File: src/rtl/mac_writeback_pkg.sv
// Shared types and helpers for the MAC writeback stage.
//   wb_state_t : job FSM states
//   wb_entry_t : one buffered memory write (address + processed data)
//   sat_relu() : optional ReLU followed by signed saturation to out_w bits
package mac_writeback_pkg;

  typedef enum logic [1:0] {
    IDLE  = 2'd0,
    RUN   = 2'd1,
    DRAIN = 2'd2,
    DONE  = 2'd3
  } wb_state_t;

  // Fields sized for the widest supported configuration (32-bit address,
  // 32-bit data); the top narrows them back to ADDR_WIDTH / OUT_WIDTH.
  typedef struct packed {
    logic [31:0] addr;
    logic [31:0] data;
  } wb_entry_t;

  function automatic logic signed [31:0] sat_relu(
    input logic signed [31:0] v,
    input logic               relu,
    input int unsigned        out_w
  );
    logic signed [31:0] hi;
    logic signed [31:0] lo;
    logic signed [31:0] r;
    hi = (32'sd1 <<< (out_w - 1)) - 32'sd1;
    lo = -hi - 32'sd1;
    r  = v;
    if (relu && (r < 32'sd0)) r = 32'sd0;
    if (r > hi)      r = hi;
    else if (r < lo) r = lo;
    return r;
  endfunction

endpackage

File: src/rtl/wb_fifo.sv
// Result buffer between the MAC and the output memory port.
// Ports:
//   clk, rst_in      : clock, synchronous active-high reset
//   push, din        : write din at the tail (ignored when full)
//   pop              : drop the head entry (ignored when empty)
//   head             : current head entry
//   full, empty      : occupancy flags
//   count            : number of entries held
module wb_fifo #(
  parameter int unsigned WIDTH = 64,
  parameter int unsigned DEPTH = 4
) (
  input  logic                     clk,
  input  logic                     rst_in,
  input  logic                     push,
  input  logic [WIDTH-1:0]         din,
  input  logic                     pop,
  output logic [WIDTH-1:0]         head,
  output logic                     full,
  output logic                     empty,
  output logic [$clog2(DEPTH):0]   count
);

  localparam int unsigned PTR_W = $clog2(DEPTH);

  logic [WIDTH-1:0] mem_q [DEPTH];
  logic [PTR_W-1:0] wr_ptr_q;
  logic [PTR_W-1:0] rd_ptr_q;
  logic [PTR_W:0]   count_q;
  logic             do_push;
  logic             do_pop;

  assign full    = (count_q == (PTR_W+1)'(DEPTH));
  assign empty   = (count_q == '0);
  assign count   = count_q;
  assign head    = mem_q[rd_ptr_q];
  assign do_push = push && !full;
  assign do_pop  = pop && !empty;

  // Storage is cleared on reset so the memory port reads 0 out of reset.
  always_ff @(posedge clk) begin
    if (rst_in) begin
      wr_ptr_q <= '0;
      rd_ptr_q <= '0;
      count_q  <= '0;
      for (int i = 0; i < int'(DEPTH); i++) mem_q[i] <= '0;
    end else begin
      if (do_push) begin
        mem_q[wr_ptr_q] <= din;
        wr_ptr_q        <= wr_ptr_q + 1'b1;
      end
      if (do_pop) rd_ptr_q <= rd_ptr_q + 1'b1;
      count_q <= count_q + (PTR_W+1)'(do_push) - (PTR_W+1)'(do_pop);
    end
  end

endmodule

File: src/rtl/mac_writeback.sv
// Writeback stage behind the 3-tap MAC: ReLU/saturate each result, buffer it,
// and write it to output memory over valid/ready. A start/done job interface
// counts total_count results and pulses done after the last write is taken.
// Ports:
//   clk, rst_in                      : clock, synchronous active-high reset
//   start, base_addr, total_count,
//   relu_en                          : job launch and config (sampled in IDLE)
//   mac_valid, mac_ready, mac_out,
//   mac_ch                           : result input, mac_ready gates the MAC
//   mem_valid, mem_ready, mem_addr,
//   mem_wdata                        : memory write port
//   busy, done                       : job status
//
// state | meaning
// IDLE  | waiting for start; config registers hold last job
// RUN   | accepting results until total_count have been taken
// DRAIN | no more accepts; emptying the FIFO to memory
// DONE  | one-cycle completion pulse on done
module mac_writeback
  import mac_writeback_pkg::*;
#(
  parameter int unsigned IN_WIDTH   = 16,
  parameter int unsigned OUT_WIDTH  = 8,
  parameter int unsigned ADDR_WIDTH = 16,
  parameter int unsigned FIFO_DEPTH = 4
) (
  input  logic                        clk,
  input  logic                        rst_in,
  input  logic                        start,
  input  logic [ADDR_WIDTH-1:0]       base_addr,
  input  logic [31:0]                 total_count,
  input  logic                        relu_en,
  input  logic                        mac_valid,
  output logic                        mac_ready,
  input  logic signed [IN_WIDTH-1:0]  mac_out,
  input  logic [31:0]                 mac_ch,
  output logic                        mem_valid,
  input  logic                        mem_ready,
  output logic [ADDR_WIDTH-1:0]       mem_addr,
  output logic [OUT_WIDTH-1:0]        mem_wdata,
  output logic                        busy,
  output logic                        done
);

  localparam int unsigned CNT_W = $clog2(FIFO_DEPTH) + 1;

  wb_state_t             state_q;
  logic [ADDR_WIDTH-1:0] base_q;
  logic [31:0]           total_q;
  logic [31:0]           accepted_q;
  logic                  relu_q;
  logic                  done_q;

  logic                  fifo_full;
  logic                  fifo_empty;
  logic [CNT_W-1:0]      fifo_count;
  wb_entry_t             push_entry;
  wb_entry_t             head_entry;
  logic                  accept;
  logic                  pop;
  logic                  last_accept;
  logic                  drain_done;

  // The count gate keeps a zero-length job from taking anything during its
  // single RUN cycle; it depends on registers only, never on mem_ready.
  assign mac_ready   = (state_q == RUN) && !fifo_full && (accepted_q != total_q);
  assign accept      = mac_valid && mac_ready;
  assign mem_valid   = !fifo_empty;
  assign pop         = mem_valid && mem_ready;
  assign last_accept = accept && ((accepted_q + 32'd1) == total_q);
  // Look ahead to the FIFO state after this edge so done follows the last
  // write by exactly one cycle.
  assign drain_done  = fifo_empty || ((fifo_count == CNT_W'(1)) && pop);

  assign mem_addr  = ADDR_WIDTH'(head_entry.addr);
  assign mem_wdata = OUT_WIDTH'(head_entry.data);
  assign busy      = (state_q != IDLE);
  assign done      = done_q;

  always_comb begin
    push_entry      = '0;
    push_entry.addr = 32'(base_q + ADDR_WIDTH'(mac_ch));
    push_entry.data = sat_relu(32'(mac_out), relu_q, OUT_WIDTH);
  end

  wb_fifo #(
    .WIDTH ($bits(wb_entry_t)),
    .DEPTH (FIFO_DEPTH)
  ) u_fifo (
    .clk    (clk),
    .rst_in (rst_in),
    .push   (accept),
    .din    (push_entry),
    .pop    (pop),
    .head   (head_entry),
    .full   (fifo_full),
    .empty  (fifo_empty),
    .count  (fifo_count)
  );

  always_ff @(posedge clk) begin
    if (rst_in) begin
      state_q    <= IDLE;
      base_q     <= '0;
      total_q    <= '0;
      relu_q     <= 1'b0;
      accepted_q <= '0;
      done_q     <= 1'b0;
    end else begin
      done_q <= 1'b0;
      if (accept) accepted_q <= accepted_q + 32'd1;
      case (state_q)
        IDLE: begin
          if (start) begin
            base_q     <= base_addr;
            total_q    <= total_count;
            relu_q     <= relu_en;
            accepted_q <= '0;
            state_q    <= RUN;
          end
        end
        RUN: begin
          if (last_accept || (accepted_q == total_q)) state_q <= DRAIN;
        end
        DRAIN: begin
          if (drain_done) begin
            state_q <= DONE;
            done_q  <= 1'b1;
          end
        end
        DONE:    state_q <= IDLE;
        default: state_q <= IDLE;
      endcase
    end
  end

endmodule

File: config.mk
export PLATFORM = asap7
export DESIGN_NAME = mac_writeback
export DESIGN_NICKNAME = d
export VERILOG_FILES = /design/src/rtl/mac_writeback_pkg.sv /design/src/rtl/wb_fifo.sv /design/src/rtl/mac_writeback.sv
export SDC_FILE = /design/constraint.sdc
export NUM_CORES = 1
export LEC_CHECK = 0
export BUFFER_PORTS_ARGS = -buffer_cell BUFx2_ASAP7_75t_R
export CAP_MARGIN = 10
export CORE_MARGIN = 0.5
export CORE_UTILIZATION = 54
export CORNER = BC
export DETAILED_ROUTE_END_ITERATION = 7
export GPL_TIMING_DRIVEN = 0
export PLACE_DENSITY = 0.86
export SLEW_MARGIN = 20
export SYNTH_ARGS = -nofsm -noshare
export SYNTH_HDL_FRONTEND = slang
export SYNTH_SLANG_ARGS = --single-unit
File: constraint.sdc
# times in ps, capacitances in fF
create_clock -name clk -period 730 [get_ports clk]
set_input_delay 146 -clock clk [delete_from_list [all_inputs] [get_ports clk]]
set_output_delay 146 -clock clk [all_outputs]
set_load 0.5 [all_outputs]
==> report_table.html, run 1 <==
<table>
<tr><th>Metric</th><th>Value</th></tr>
<tr><th colspan="2">Timing</th></tr>
<tr><td>Share of the cycle needed by the critical path after routing</td><td>a little over half</td></tr>
<tr><td>Count of endpoints failing setup in the final report</td><td>0</td></tr>
<tr><td>Max-slew violation total from the final report</td><td>0</td></tr>
<tr><td>Crit path time final</td><td>roughly 400 ps</td></tr>
<tr><td>Transition time of the tightest slew-check pin</td><td>about 140 ps</td></tr>
<tr><td>Hold violation count in the final report</td><td>0</td></tr>
<tr><td>Setup skew after layout</td><td>between 5 and 6 ps</td></tr>
<tr><td>Unrepaired setup endpoints after global routing</td><td>no</td></tr>
<tr><td>Highest achievable clock rate</td><td>about 2500 MHz</td></tr>
<tr><td>Setup TNS</td><td>0 ps</td></tr>
<tr><td>Slew Limit Headroom</td><td>between 50% and 60%</td></tr>
<tr><th colspan="2">Clocking</th></tr>
<tr><td>TritonCTS Buffers</td><td>17</td></tr>
<tr><td>Clock root buffer master</td><td>BUFx4_ASAP7_75t_R</td></tr>
<tr><td>Reg clk slew, reported paths</td><td>between 10 and 15 ps</td></tr>
<tr><td>Post-CTS repair timing setup buffer count</td><td>0</td></tr>
<tr><td>Sinks on Clock Net</td><td>approximately 190</td></tr>
<tr><td>Number of buffers inserted by hold repair at cts</td><td>0</td></tr>
<tr><td>Post_cts resized</td><td>0</td></tr>
<tr><td>Number of H-tree branching levels</td><td>4</td></tr>
<tr><td>Clock latency reported for the late side of the worst-skew pair</td><td>about 65 ps</td></tr>
<tr><td>Number of buffers on the longest clock path</td><td>2</td></tr>
<tr><td>CTS tree</td><td>built</td></tr>
<tr><th colspan="2">Critical path</th></tr>
<tr><td>R2R setup slack</td><td>approximately 370 ps</td></tr>
<tr><td>Reg-to-Reg End</td><td>state_q[1]</td></tr>
<tr><td>Worst setup path category</td><td>reg -&gt; out</td></tr>
<tr><td>Largest fanout on the critical path</td><td>8</td></tr>
<tr><td>Nature of the critical path startpoint</td><td>flop</td></tr>
<tr><td>Element type at the critical path end</td><td>output pin</td></tr>
<tr><td>Number of cells traversed by the worst register-to-register path</td><td>13</td></tr>
<tr><td>Crit path DAT</td><td>between 200 and 300 ps</td></tr>
<tr><td>Reg2reg start</td><td>accepted_q[2]</td></tr>
<tr><td>WP data required</td><td>about 600 ps</td></tr>
<tr><th colspan="2">Power</th></tr>
<tr><td>IR Drop Worst-Case VDD</td><td>around 2.3 mV</td></tr>
<tr><td>Cell area power density</td><td>~5600 nW/µm²</td></tr>
<tr><td>Leakage</td><td>around 120 nW</td></tr>
<tr><th colspan="2">Global route</th></tr>
<tr><td>Grt total ovfl</td><td>0</td></tr>
<tr><td>Total Routing Usage GR</td><td>approximately an eighth</td></tr>
<tr><td>Pin count of the biggest net entering global routing</td><td>18</td></tr>
<tr><td>First-pass GRT wire length</td><td>roughly 5 mm</td></tr>
<tr><td>Via count of the first global-routing pass</td><td>about 10000</td></tr>
<tr><th colspan="2">Run status</th></tr>
<tr><td>Status</td><td>completed</td></tr>
<tr><th colspan="2">Yosys</th></tr>
<tr><td>Syn_nets</td><td>1298</td></tr>
<tr><td>Number of warnings issued by yosys</td><td>1</td></tr>
<tr><td>Top-area cell type share of the netlist area</td><td>~36%</td></tr>
<tr><td>Share of synthesized area occupied by flip-flops and latches</td><td>a little over a third</td></tr>
<tr><td>Number of distinct standard cells referenced by the synthesized netlist</td><td>36</td></tr>
<tr><td>Biggest area contributors in the synthesized netlist</td><td>DFFHQNx1_ASAP7_75t_R, OA211x2_ASAP7_75t_R, NAND2x1_ASAP7_75t_R</td></tr>
<tr><td>Yosys top cell by area</td><td>DFFHQNx1_ASAP7_75t_R</td></tr>
<tr><td>Synth Flop Type</td><td>DFFHQNx1_ASAP7_75t_R</td></tr>
<tr><td>Synthesis-stage register bit count</td><td>about 190</td></tr>
<tr><td>Synthesized instance count</td><td>1195</td></tr>
<tr><td>Cell area after synthesis</td><td>roughly 150 µm²</td></tr>
<tr><td>Mapped Avg Cell Area</td><td>~0.13 µm²</td></tr>
<tr><td>Fraction of synthesis flops using an asynchronous set or reset pin</td><td>0%</td></tr>
<tr><th colspan="2">Floorplanning</th></tr>
<tr><td>Cell row count</td><td>62</td></tr>
<tr><td>Starting utilization of the core area</td><td>a little over half</td></tr>
<tr><td>Core region area</td><td>roughly 280 µm²</td></tr>
<tr><td>Die Span Y</td><td>between 15 and 20 µm</td></tr>
<tr><td>Area enclosed by the die boundary</td><td>about 320 µm²</td></tr>
<tr><td>I/O Pins</td><td>130</td></tr>
<tr><td>Chip Width</td><td>roughly 18 µm</td></tr>
<tr><th colspan="2">Final layout</th></tr>
<tr><td>Proportion of layout cells with a drive suffix above 1</td><td>just over 40%</td></tr>
<tr><td>Area growth from synthesis to layout</td><td>12.0%</td></tr>
<tr><td>Post-layout instance count excluding filler cells</td><td>1461</td></tr>
<tr><td>Diodes inserted</td><td>0</td></tr>
<tr><td>Fraction of the core area covered by cells at the end of the flow</td><td>61.1%</td></tr>
<tr><td>Layout Nets</td><td>roughly 1400</td></tr>
<tr><th colspan="2">Detailed routing</th></tr>
<tr><td>Detailed Routing Iterations Pass 1</td><td>6</td></tr>
<tr><td>Routed Antenna Nets</td><td>0</td></tr>
<tr><td>Post-route DRC</td><td>0</td></tr>
<tr><td>Iteration-0 DRC Markers</td><td>330</td></tr>
<tr><td>Via count of the routed design</td><td>11341</td></tr>
<tr><td>Post-Route WL</td><td>between 3 and 4 mm</td></tr>
<tr><td>Per-cell via count in the routed design</td><td>a little under 8</td></tr>
<tr><td>Routed WL per cell</td><td>between 2 and 2.5 µm</td></tr>
<tr><th colspan="2">Min path</th></tr>
<tr><td>Worst hold path depth</td><td>1</td></tr>
<tr><td>End point of the most critical hold path</td><td>u_fifo.mem_q[3][35]</td></tr>
<tr><td>Min-delay worst type</td><td>reg -&gt; reg</td></tr>
<tr><td>Hold Startpoint</td><td>u_fifo.mem_q[3][35]</td></tr>
<tr><th colspan="2">Placement</th></tr>
<tr><td>Number of input and output port buffers inserted</td><td>110</td></tr>
<tr><td>Final RePlAce weighted congestion</td><td>between 0.6 and 0.7</td></tr>
<tr><td>Number of placed cells counting well taps</td><td>approximately 1400</td></tr>
<tr><td>DP HPWL</td><td>2.41 mm</td></tr>
<tr><th colspan="2">Flow run</th></tr>
<tr><td>Max-capacitance violation count</td><td>0</td></tr>
</table>
## state kept, by name, summed over array words and instances, names as in the netlist, named ones only
name / cells
state_q: 2
u_fifo.count: 3
accepted_q: 32
relu_q: 1
done: 1
u_fifo.rd_ptr_q: 2
u_fifo.mem_q: 96
total_q: 32
base_q: 16
u_fifo.wr_ptr_q: 2
## final cells by class
| cell class | instances | area (µm²) |
|---|---|---|
| inverter | 96 | 4.20 |
| fill | 1429 | 109 |
| sequential | 189 | 55.1 |
| clock buffer | 23 | 5.22 |
| timing repair buffer | 110 | 8.02 |
| buffer | 89 | 6.77 |
| multi-input combinational | 821 | 87.3 |
| tap | 124 | 3.62 |
| clock inverter | 9 | 1.60 |
## cell usage after synthesis, drive strengths merged, types with 18 or more instances
cell	number
BUF	89
OAI21	62
AOI21	18
OR2	34
AND3	43
AO21	90
OR3	76
AND2	25
INV	96
DFFHQN	189
OA21	47
XNOR2	50
OA211	101
NOR2	42
NAND2	115
XOR2	36
OR4	26
## where the power goes
group	switching, W	internal, W
Sequential	0.0000131	0.000410
Combinational	0.0000813	0.0000893
Clock	0.000162	0.000214
## metal layers
layer / share of wire [%] / global-route usage, % / vias up / wire (µm)
M7: 0 / 0 / - / 0
M6: 0 / 0 / 0 / 0
M5: 2.0 / 2.37 / 0 / 63
M4: 12 / 2.92 / 83 / 379
M3: 49 / 25.1 / 783 / 1590
M2: 37 / 29.2 / 6103 / 1190
M1: - / - / 4372 / -
## per-stage QoR
step / hold slack, ps / worst slack, ps / total power [W] / instance area (µm²)
5_1_grt: 36.0 / 326 / 0.000989 / 172
2_1_floorplan: 34.0 / 350 / 0.000570 / 153
3_3_place_gp: 34.9 / 318 / 0.000604 / 165
4_1_cts: 35.4 / 333 / 0.000970 / 172
6_report: 35.3 / 332 / 0.000970 / 172
3_5_place_dp: 35.1 / 315 / 0.000605 / 165
## critical path, cell delays in order (launching register included)
cell and delay, ps:
DFFHQNx1_ASAP7_75t_R 36, BUFx2_ASAP7_75t_R 25, XOR2x2_ASAP7_75t_R 23, OR4x1_ASAP7_75t_R 26, OR5x1_ASAP7_75t_R 30, NOR2x1_ASAP7_75t_R 18
AOI21x1_ASAP7_75t_R 13, BUFx2_ASAP7_75t_R 16
## how the worst max path moves through the flow
stage	startpoint	end	cells past startpoint
2_1_floorplan	mac_ch[0]	u_fifo.mem_q[0][46]	12
3_3_place_gp	mac_ch[0]	u_fifo.mem_q[0][46]	13
3_5_place_dp	mac_ch[0]	u_fifo.mem_q[0][46]	13
4_1_cts	accepted_q[10]	mac_ready	7
5_1_grt	accepted_q[10]	mac_ready	7
6_report	accepted_q[10]	mac_ready	7
## cells in the final DEF (no fill, tap or decap), types with 3 or more instances in the layout
cell,n
XOR2x2_ASAP7_75t_R,36
BUFx2_ASAP7_75t_R,195
AND3x1_ASAP7_75t_R,43
AOI21x1_ASAP7_75t_R,18
OR3x1_ASAP7_75t_R,76
INVx6_ASAP7_75t_R,4
BUFx24_ASAP7_75t_R,3
OR5x1_ASAP7_75t_R,12
OAI22x1_ASAP7_75t_R,10
OR4x1_ASAP7_75t_R,26
OA21x2_ASAP7_75t_R,47
NOR3x1_ASAP7_75t_R,4
AND4x1_ASAP7_75t_R,4
OAI21x1_ASAP7_75t_R,62
AND2x2_ASAP7_75t_R,25
MAJx2_ASAP7_75t_R,12
BUFx10_ASAP7_75t_R,16
AO221x1_ASAP7_75t_R,3
DFFHQNx1_ASAP7_75t_R,189
XNOR2x2_ASAP7_75t_R,49
INVx1_ASAP7_75t_R,96
OA211x2_ASAP7_75t_R,101
NOR2x1_ASAP7_75t_R,42
AO21x1_ASAP7_75t_R,90
OR2x2_ASAP7_75t_R,34
NAND2x1_ASAP7_75t_R,115
BUFx6f_ASAP7_75t_R,3
## cell families after synthesis
family          Yosys count  share of synthesized area [%]
fa+ha+maj                13                           1.16
compound gates          340                           24.2
buf+inv                 185                           7.15
flops                   189                           35.9
xor+xnor                 86                           9.00
simple gates            382                           22.5
Note: power is estimated with default switching activity, not from simulation.
==> inputs of run 2 (changes only) <==
--- a/config.mk
+++ b/config.mk
@@ -12,7 +12,7 @@
 export CORNER = BC
 export DETAILED_ROUTE_END_ITERATION = 7
 export GPL_TIMING_DRIVEN = 0
-export PLACE_DENSITY = 0.86
+export PLACE_DENSITY = 0.89
 export SLEW_MARGIN = 20
 export SYNTH_ARGS = -nofsm -noshare
 export SYNTH_HDL_FRONTEND = slang
==> constraint.sdc (replaced) <==
# times in ps, capacitances in fF
create_clock -name clk -period 330 [get_ports clk]
set_input_delay 66 -clock clk [delete_from_list [all_inputs] [get_ports clk]]
set_output_delay 66 -clock clk [all_outputs]
set_load 0.5 [all_outputs]
==> report_table.html, run 2 (synthesis results as in run 1) <==
<table>
<tr><th>Metric</th><th>Value</th></tr>
<tr><th colspan="2">Critical path</th></tr>
<tr><td>Number of cells traversed by the worst register-to-register path</td><td>12</td></tr>
<tr><td>WP data required</td><td>~380 ps</td></tr>
<tr><td>Nature of the critical path startpoint</td><td>flop</td></tr>
<tr><td>Largest fanout on the critical path</td><td>5</td></tr>
<tr><td>Worst setup path category</td><td>reg -&gt; reg</td></tr>
<tr><td>Element type at the critical path end</td><td>flop</td></tr>
<tr><td>Crit path DAT</td><td>roughly 390 ps</td></tr>
<tr><th colspan="2">Min path</th></tr>
<tr><td>Min-delay worst type</td><td>in -&gt; reg</td></tr>
<tr><td>Worst hold path depth</td><td>2</td></tr>
<tr><th colspan="2">Clocking</th></tr>
<tr><td>Number of buffers on the longest clock path</td><td>2</td></tr>
<tr><td>Clock latency reported for the late side of the worst-skew pair</td><td>66 ps</td></tr>
<tr><td>Clock root buffer master</td><td>BUFx4_ASAP7_75t_R</td></tr>
<tr><td>Number of H-tree branching levels</td><td>4</td></tr>
<tr><td>Reg clk slew, reported paths</td><td>17 ps</td></tr>
<tr><td>TritonCTS Buffers</td><td>17</td></tr>
<tr><td>Sinks on Clock Net</td><td>between 150 and 200</td></tr>
<tr><td>CTS tree</td><td>built</td></tr>
<tr><td>Number of buffers inserted by hold repair at cts</td><td>0</td></tr>
<tr><th colspan="2">Final layout</th></tr>
<tr><td>Post-layout instance count excluding filler cells</td><td>~1500</td></tr>
<tr><td>Largest Register</td><td>u_fifo.mem_q</td></tr>
<tr><td>Top Registers</td><td>u_fifo.mem_q: 96 flops, accepted_q: 32 flops, total_q: 32 flops</td></tr>
<tr><td>Diodes inserted</td><td>0</td></tr>
<tr><td>Area of all placed cells without fillers</td><td>about 170 µm²</td></tr>
<tr><td>Most frequent cells in the layout</td><td>DFFHQNx1_ASAP7_75t_R, BUFx2_ASAP7_75t_R, NAND2x1_ASAP7_75t_R</td></tr>
<tr><td>Proportion of layout cells with a drive suffix above 1</td><td>between 40% and 50%</td></tr>
<tr><td>Layout Nets</td><td>1445</td></tr>
<tr><td>Flip-flop count of the largest register after layout</td><td>96</td></tr>
<tr><td>Leading cell type in the layout, fill and taps excluded</td><td>DFFHQNx1_ASAP7_75t_R</td></tr>
<tr><td>Area growth from synthesis to layout</td><td>12.5%</td></tr>
<tr><td>Final-layout fill cell count</td><td>1320</td></tr>
<tr><th colspan="2">Timing</th></tr>
<tr><td>Max-slew violation total from the final report</td><td>0</td></tr>
<tr><td>Transition time of the tightest slew-check pin</td><td>136 ps</td></tr>
<tr><td>Worst path setup slack after routing</td><td>-1.47 ps</td></tr>
<tr><td>Hold violation count in the final report</td><td>0</td></tr>
<tr><td>Share of the cycle needed by the critical path after routing</td><td>100%</td></tr>
<tr><td>Highest achievable clock rate</td><td>approximately 3000 MHz</td></tr>
<tr><td>Slew Limit Headroom</td><td>a little under three fifths</td></tr>
<tr><td>Setup skew after layout</td><td>roughly 6.9 ps</td></tr>
<tr><td>Unrepaired setup endpoints after global routing</td><td>yes</td></tr>
<tr><td>Count of endpoints failing setup in the final report</td><td>1</td></tr>
<tr><td>Crit path time final</td><td>331 ps</td></tr>
<tr><td>Setup TNS</td><td>-1.47 ps</td></tr>
<tr><th colspan="2">Floorplanning</th></tr>
<tr><td>Starting utilization of the core area</td><td>a little over half</td></tr>
<tr><td>Cell row count</td><td>62</td></tr>
<tr><td>Area enclosed by the die boundary</td><td>approximately 320 µm²</td></tr>
<tr><td>Die Span Y</td><td>17.9 µm</td></tr>
<tr><td>I/O Pins</td><td>130</td></tr>
<tr><td>Chip Width</td><td>17.9 µm</td></tr>
<tr><td>Core region area</td><td>approximately 280 µm²</td></tr>
<tr><th colspan="2">Placement</th></tr>
<tr><td>DP HPWL</td><td>2.43 mm</td></tr>
<tr><td>Final RePlAce weighted congestion</td><td>0.602</td></tr>
<tr><td>Number of placed cells counting well taps</td><td>around 1400</td></tr>
<tr><td>Number of input and output port buffers inserted</td><td>110</td></tr>
<tr><td>Post-Place Cell Area</td><td>roughly 170 µm²</td></tr>
<tr><td>Worst slack at placement</td><td>-21.8 ps</td></tr>
<tr><th colspan="2">Detailed routing</th></tr>
<tr><td>Routed WL per cell</td><td>~2.2 µm</td></tr>
<tr><td>Post-Route WL</td><td>about 3.2 mm</td></tr>
<tr><td>Via count of the routed design</td><td>approximately 11000</td></tr>
<tr><td>Iteration-0 DRC Markers</td><td>between 200 and 300</td></tr>
<tr><td>Post-route DRC</td><td>0</td></tr>
<tr><td>Routed Antenna Nets</td><td>0</td></tr>
<tr><td>Per-cell via count in the routed design</td><td>slightly below 8</td></tr>
<tr><td>Detailed Routing Iterations Pass 1</td><td>4</td></tr>
<tr><th colspan="2">Global route</th></tr>
<tr><td>Pin count of the biggest net entering global routing</td><td>17</td></tr>
<tr><td>First-pass GRT wire length</td><td>a little over 5 mm</td></tr>
<tr><td>Total Routing Usage GR</td><td>12.2%</td></tr>
<tr><td>Grt total ovfl</td><td>0</td></tr>
<tr><td>Via count of the first global-routing pass</td><td>between 10000 and 15000</td></tr>
<tr><th colspan="2">Power</th></tr>
<tr><td>Post-layout total power</td><td>about 0.0021 W</td></tr>
<tr><td>Cell area power density</td><td>between 10000 and 15000 nW/µm²</td></tr>
<tr><td>IR Drop Worst-Case VDD</td><td>around 5.2 mV</td></tr>
<tr><td>Leakage</td><td>between 100 and 150 nW</td></tr>
<tr><th colspan="2">Run status</th></tr>
<tr><td>Status</td><td>complete, but fails checks</td></tr>
<tr><td>Failing checks</td><td>negative setup slack</td></tr>
<tr><th colspan="2">Flow run</th></tr>
<tr><td>Max-capacitance violation count</td><td>0</td></tr>
</table>
[run 2: cell types whose count changed in the layout (fill, tap and decap cells not counted), moves of 2 or more]
cell / delta
BUFx3_ASAP7_75t_R: +26
BUFx2_ASAP7_75t_R: -9
BUFx24_ASAP7_75t_R: -2
BUFx4f_ASAP7_75t_R: +2
INVx3_ASAP7_75t_R: +2
OR3x1_ASAP7_75t_R: -2
OR3x2_ASAP7_75t_R: +2
[run 2: power breakdown]
part | total (W) | switching [W] | internal [W] | leakage, nW
Clock | 0.000745 | 0.000341 | 0.000404 | 5.00
Combinational | 0.000379 | 0.000180 | 0.000199 | 82.4
Sequential | 0.000936 | 0.0000293 | 0.000907 | 31.0
[run 2: layer usage]
| layer | wire length [µm] | global-route usage [%] | part of all wire, % | vias up |
|---|---|---|---|---|
| M7 | 0 | 0 | 0 | - |
| M6 | 0 | 0 | 0 | 0 |
| M5 | 66 | 2.45 | 2.0 | 0 |
| M4 | 370 | 2.86 | 11 | 82 |
| M3 | 1620 | 25.7 | 50 | 809 |
| M2 | 1170 | 28.5 | 36 | 6142 |
| M1 | - | - | - | 4408 |
[run 2: path summary, 6_finish.rpt]
kind                         endpoint           startpoint  slack, ps
hold reg to reg   u_fifo.mem_q[3][35]  u_fifo.mem_q[3][35]         36
setup reg to reg           state_q[1]        accepted_q[0]         -1
hold / removal             total_q[6]       total_count[6]         18
setup / recovery           state_q[1]        accepted_q[0]         -1
[run 2: cell type report]
| type | instances | area [µm²] | area share [%] |
|---|---|---|---|
| sequential | 189 | 55.1 | 32.0 |
| inverter | 96 | 4.20 | 2.43 |
| multi-input combinational | 821 | 87.3 | 50.6 |
| timing repair buffer | 130 | 9.80 | 5.68 |
| tap | 124 | 3.62 | 2.10 |
| clock inverter | 9 | 1.06 | 0.617 |
| buffer | 87 | 6.75 | 3.91 |
| clock buffer | 23 | 4.58 | 2.65 |
[run 2: repair_timing]
action,in CTS,in global routing
pin swaps,10,10
endpoints found under the setup margin,3,6
resized for setup,5,9
hold endpoints to repair,0,0
setup buffers,13,7
[run 2: stage by stage]
stage	utilization, %	hold slack [ps]
after floorplan	-	34.0
after global placement	58.7	35.1
after detailed placement	58.7	35.5
after CTS	61.1	18.0
after global routing	61.3	15.6
final	61.3	18.0
[run 2: critical path, cell delays in order, from the launching register on]
cell and delay (ps):
DFFHQNx1_ASAP7_75t_R 38, BUFx6f_ASAP7_75t_R 16, OR5x1_ASAP7_75t_R 38, BUFx3_ASAP7_75t_R 18, OR4x1_ASAP7_75t_R 31, XNOR2x2_ASAP7_75t_R 20
OR5x1_ASAP7_75t_R 26, OR5x1_ASAP7_75t_R 26, OR5x1_ASAP7_75t_R 32, OR4x1_ASAP7_75t_R 27, AO21x1_ASAP7_75t_R 18, OR3x1_ASAP7_75t_R 22
NAND2x1_ASAP7_75t_R 8
==> inputs of run 3 (changes only) <==
==> constraint.sdc (replaced) <==
# times in ps, capacitances in fF
create_clock -name clk -period 330 [get_ports clk]
set_input_delay 49.5 -clock clk [delete_from_list [all_inputs] [get_ports clk]]
set_output_delay 49.5 -clock clk [all_outputs]
set_load 0.5 [all_outputs]
==> report_table.html, run 3 (synthesis results as in run 1) <==
<table>
<tr><th>Metric</th><th>Value</th></tr>
<tr><th colspan="2">Run status</th></tr>
<tr><td>Status</td><td>complete, but fails checks</td></tr>
<tr><td>Failing checks</td><td>negative setup slack</td></tr>
<tr><th colspan="2">Timing</th></tr>
<tr><td>Transition time of the tightest slew-check pin</td><td>136 ps</td></tr>
<tr><td>Share of the cycle needed by the critical path after routing</td><td>101%</td></tr>
<tr><td>Unrepaired setup endpoints after global routing</td><td>yes</td></tr>
<tr><td>Setup skew after layout</td><td>6.24 ps</td></tr>
<tr><td>Highest achievable clock rate</td><td>~3000 MHz</td></tr>
<tr><td>Crit path time final</td><td>332 ps</td></tr>
<tr><td>Slew Limit Headroom</td><td>between 50 and 60%</td></tr>
<tr><td>Count of endpoints failing setup in the final report</td><td>1</td></tr>
<tr><td>Hold violation count in the final report</td><td>0</td></tr>
<tr><td>Max-slew violation total from the final report</td><td>0</td></tr>
<tr><td>Worst path setup slack after routing</td><td>-1.71 ps</td></tr>
<tr><th colspan="2">Placement</th></tr>
<tr><td>Number of input and output port buffers inserted</td><td>110</td></tr>
<tr><td>Number of placed cells counting well taps</td><td>about 1400</td></tr>
<tr><td>Final RePlAce weighted congestion</td><td>0.602</td></tr>
<tr><td>DP HPWL</td><td>about 2.4 mm</td></tr>
<tr><td>Post-Place Cell Area</td><td>roughly 170 µm²</td></tr>
<tr><th colspan="2">Critical path</th></tr>
<tr><td>Nature of the critical path startpoint</td><td>flop</td></tr>
<tr><td>Crit path DAT</td><td>around 390 ps</td></tr>
<tr><td>WP data required</td><td>384 ps</td></tr>
<tr><td>Worst setup path category</td><td>reg -&gt; reg</td></tr>
<tr><td>Biggest cell delay along the critical path</td><td>between 30 and 40 ps</td></tr>
<tr><td>Element type at the critical path end</td><td>flop</td></tr>
<tr><td>Most prevalent standard cell on the critical path</td><td>OR5x1_ASAP7_75t_R</td></tr>
<tr><td>Slowest stage cell on the critical path</td><td>OR5x1_ASAP7_75t_R</td></tr>
<tr><td>Worst path cell trace</td><td>BUFx6f &gt; OR5x1 &gt; BUFx3 &gt; OR4x1 &gt; XNOR2x2 &gt; OR5x1 &gt; OR5x1 &gt; OR5x1 &gt; OR4x1 &gt; AO21x1 &gt; OR3x1 &gt; NAND2x1</td></tr>
<tr><td>Largest fanout on the critical path</td><td>5</td></tr>
<tr><th colspan="2">Clocking</th></tr>
<tr><td>Number of buffers on the longest clock path</td><td>2</td></tr>
<tr><td>Reg clk slew, reported paths</td><td>about 17 ps</td></tr>
<tr><td>Clock root buffer master</td><td>BUFx4_ASAP7_75t_R</td></tr>
<tr><td>TritonCTS Buffers</td><td>17</td></tr>
<tr><td>Clock latency reported for the late side of the worst-skew pair</td><td>~66 ps</td></tr>
<tr><td>CTS tree</td><td>built</td></tr>
<tr><td>Sinks on Clock Net</td><td>between 150 and 200</td></tr>
<tr><td>Number of H-tree branching levels</td><td>4</td></tr>
<tr><th colspan="2">Detailed routing</th></tr>
<tr><td>Iteration-0 DRC Markers</td><td>310</td></tr>
<tr><td>Routed Antenna Nets</td><td>0</td></tr>
<tr><td>Via count of the routed design</td><td>around 11000</td></tr>
<tr><td>Per-cell via count in the routed design</td><td>7.69</td></tr>
<tr><td>Post-route DRC</td><td>0</td></tr>
<tr><td>Detailed Routing Iterations Pass 1</td><td>5</td></tr>
<tr><td>Post-Route WL</td><td>roughly 3.2 mm</td></tr>
<tr><td>Routed WL per cell</td><td>approximately 2.2 µm</td></tr>
<tr><th colspan="2">Floorplanning</th></tr>
<tr><td>Chip Width</td><td>about 18 µm</td></tr>
<tr><td>Core region area</td><td>between 200 and 300 µm²</td></tr>
<tr><td>Area enclosed by the die boundary</td><td>around 320 µm²</td></tr>
<tr><td>I/O Pins</td><td>130</td></tr>
<tr><td>Starting utilization of the core area</td><td>roughly 55%</td></tr>
<tr><td>Cell row count</td><td>a little over 60</td></tr>
<tr><td>Die Span Y</td><td>17.9 µm</td></tr>
<tr><th colspan="2">Final layout</th></tr>
<tr><td>Largest Register</td><td>u_fifo.mem_q</td></tr>
<tr><td>Area growth from synthesis to layout</td><td>12.7%</td></tr>
<tr><td>Most frequent cells in the layout</td><td>BUFx2_ASAP7_75t_R, DFFHQNx1_ASAP7_75t_R, NAND2x1_ASAP7_75t_R</td></tr>
<tr><td>Flip-flop count of the largest register after layout</td><td>96</td></tr>
<tr><td>Top Registers</td><td>u_fifo.mem_q: 96 flops, accepted_q: 32 flops, total_q: 32 flops</td></tr>
<tr><td>Layout Nets</td><td>between 1000 and 1500</td></tr>
<tr><td>Proportion of layout cells with a drive suffix above 1</td><td>between 40% and 50%</td></tr>
<tr><td>Area of all placed cells without fillers</td><td>around 170 µm²</td></tr>
<tr><td>Diodes inserted</td><td>0</td></tr>
<tr><td>Post-layout instance count excluding filler cells</td><td>approximately 1500</td></tr>
<tr><td>Leading cell type in the layout, fill and taps excluded</td><td>BUFx2_ASAP7_75t_R</td></tr>
<tr><th colspan="2">Global route</th></tr>
<tr><td>Total Routing Usage GR</td><td>12.2%</td></tr>
<tr><td>Grt total ovfl</td><td>0</td></tr>
<tr><td>M2 capacity usage during global routing</td><td>between 20% and 30%</td></tr>
<tr><td>M3 routing resource usage after global routing</td><td>between 20% and 30%</td></tr>
<tr><td>Via count of the first global-routing pass</td><td>~10000</td></tr>
<tr><td>Pin count of the biggest net entering global routing</td><td>17</td></tr>
<tr><td>First-pass GRT wire length</td><td>just over 5 mm</td></tr>
<tr><td>M4 usage in global routing</td><td>under 10%</td></tr>
<tr><td>Busiest grt layer</td><td>M2</td></tr>
<tr><th colspan="2">Power</th></tr>
<tr><td>Leakage</td><td>between 100 and 150 nW</td></tr>
<tr><td>Cell area power density</td><td>between 10000 and 15000 nW/µm²</td></tr>
<tr><td>IR Drop Worst-Case VDD</td><td>about 5.2 mV</td></tr>
<tr><th colspan="2">Flow run</th></tr>
<tr><td>Max-capacitance violation count</td><td>0</td></tr>
<tr><th colspan="2">Min path</th></tr>
<tr><td>Min-delay worst type</td><td>in -&gt; reg</td></tr>
</table>
run 3: cell count changes in the layout (fill, tap and decap cells not counted), sizes merged:
| cell | previous run | this run |
|---|---|---|
| BUF | 240 | 245 |
run 3: metrics by stage:
step                      hold WS (ps)  TNS (ps)  util [%]  setup WS [ps]  total power, W
after floorplan                   34.0     -6.01         -          -6.01         0.00126
after global placement            35.1     -32.4      58.7          -20.0         0.00133
after CTS                         1.45     -6.02      61.1          -6.02         0.00206
after detailed placement          35.5     -36.3      58.7          -21.8         0.00134
after global routing             0.127     -9.59      61.5          -9.59         0.00210
final                             2.84     -1.71      61.5          -1.71         0.00206
run 3: worst max-delay path: cells and delay by family (launching register included):
family / cells / cell delay (ps)
AOI/OAI and AO/OA: 1 / 18
xor gates and xnor gates: 1 / 20
buffers and inverters: 2 / 34
DFF: 1 / 38
and+or+nand+nor: 8 / 210
run 3: worst paths after layout:
| path | start | to | slack, ps | depth (start not counted) |
|---|---|---|---|---|
| worst max-delay path | accepted_q[0] | state_q[1] | -2 | 12 |
| worst min-delay path | total_count[13] | total_q[13] | 3 | 2 |
| worst max register to register | accepted_q[0] | state_q[1] | -2 | 12 |
| worst min register to register | u_fifo.mem_q[3][5] | u_fifo.mem_q[3][5] | 36 | 1 |
run 3: timing repair:
action	CTS	global route
hold endpoints to repair	0	5
setup buffers	13	7
pin swaps	10	10
setup endpoints to repair	3	6
gates resized for setup	5	9
hold buffers	0	5
run 3: layout make-up:
class / count / area [µm²]
plain buffers: 87 / 6.75
fillers: 1319 / 108
inverters: 96 / 4.20
well taps: 124 / 3.62
clock inverters: 9 / 1.06
repair buffers: 135 / 10.2
clock buffers: 23 / 4.58
flip-flops and latches: 189 / 55.1
multi-input cells: 821 / 87.3
run 3: power breakdown:
part | total [W] | internal, W | switching, W | leakage, nW
combinational | 0.000380 | 0.000200 | 0.000180 | 82.6
clock | 0.000743 | 0.000404 | 0.000339 | 5.00
sequential | 0.000936 | 0.000907 | 0.0000292 | 31.0
total | 0.00206 | 0.00151 | 0.000548 | 119
run 3: per-layer routing:
| layer | share of wire (%) | wire [µm] |
|---|---|---|
| M7 | 0 | 0 |
| M6 | 0 | 0 |
| M5 | 2.0 | 65 |
| M4 | 12 | 373 |
| M3 | 50 | 1620 |
| M2 | 36 | 1150 |
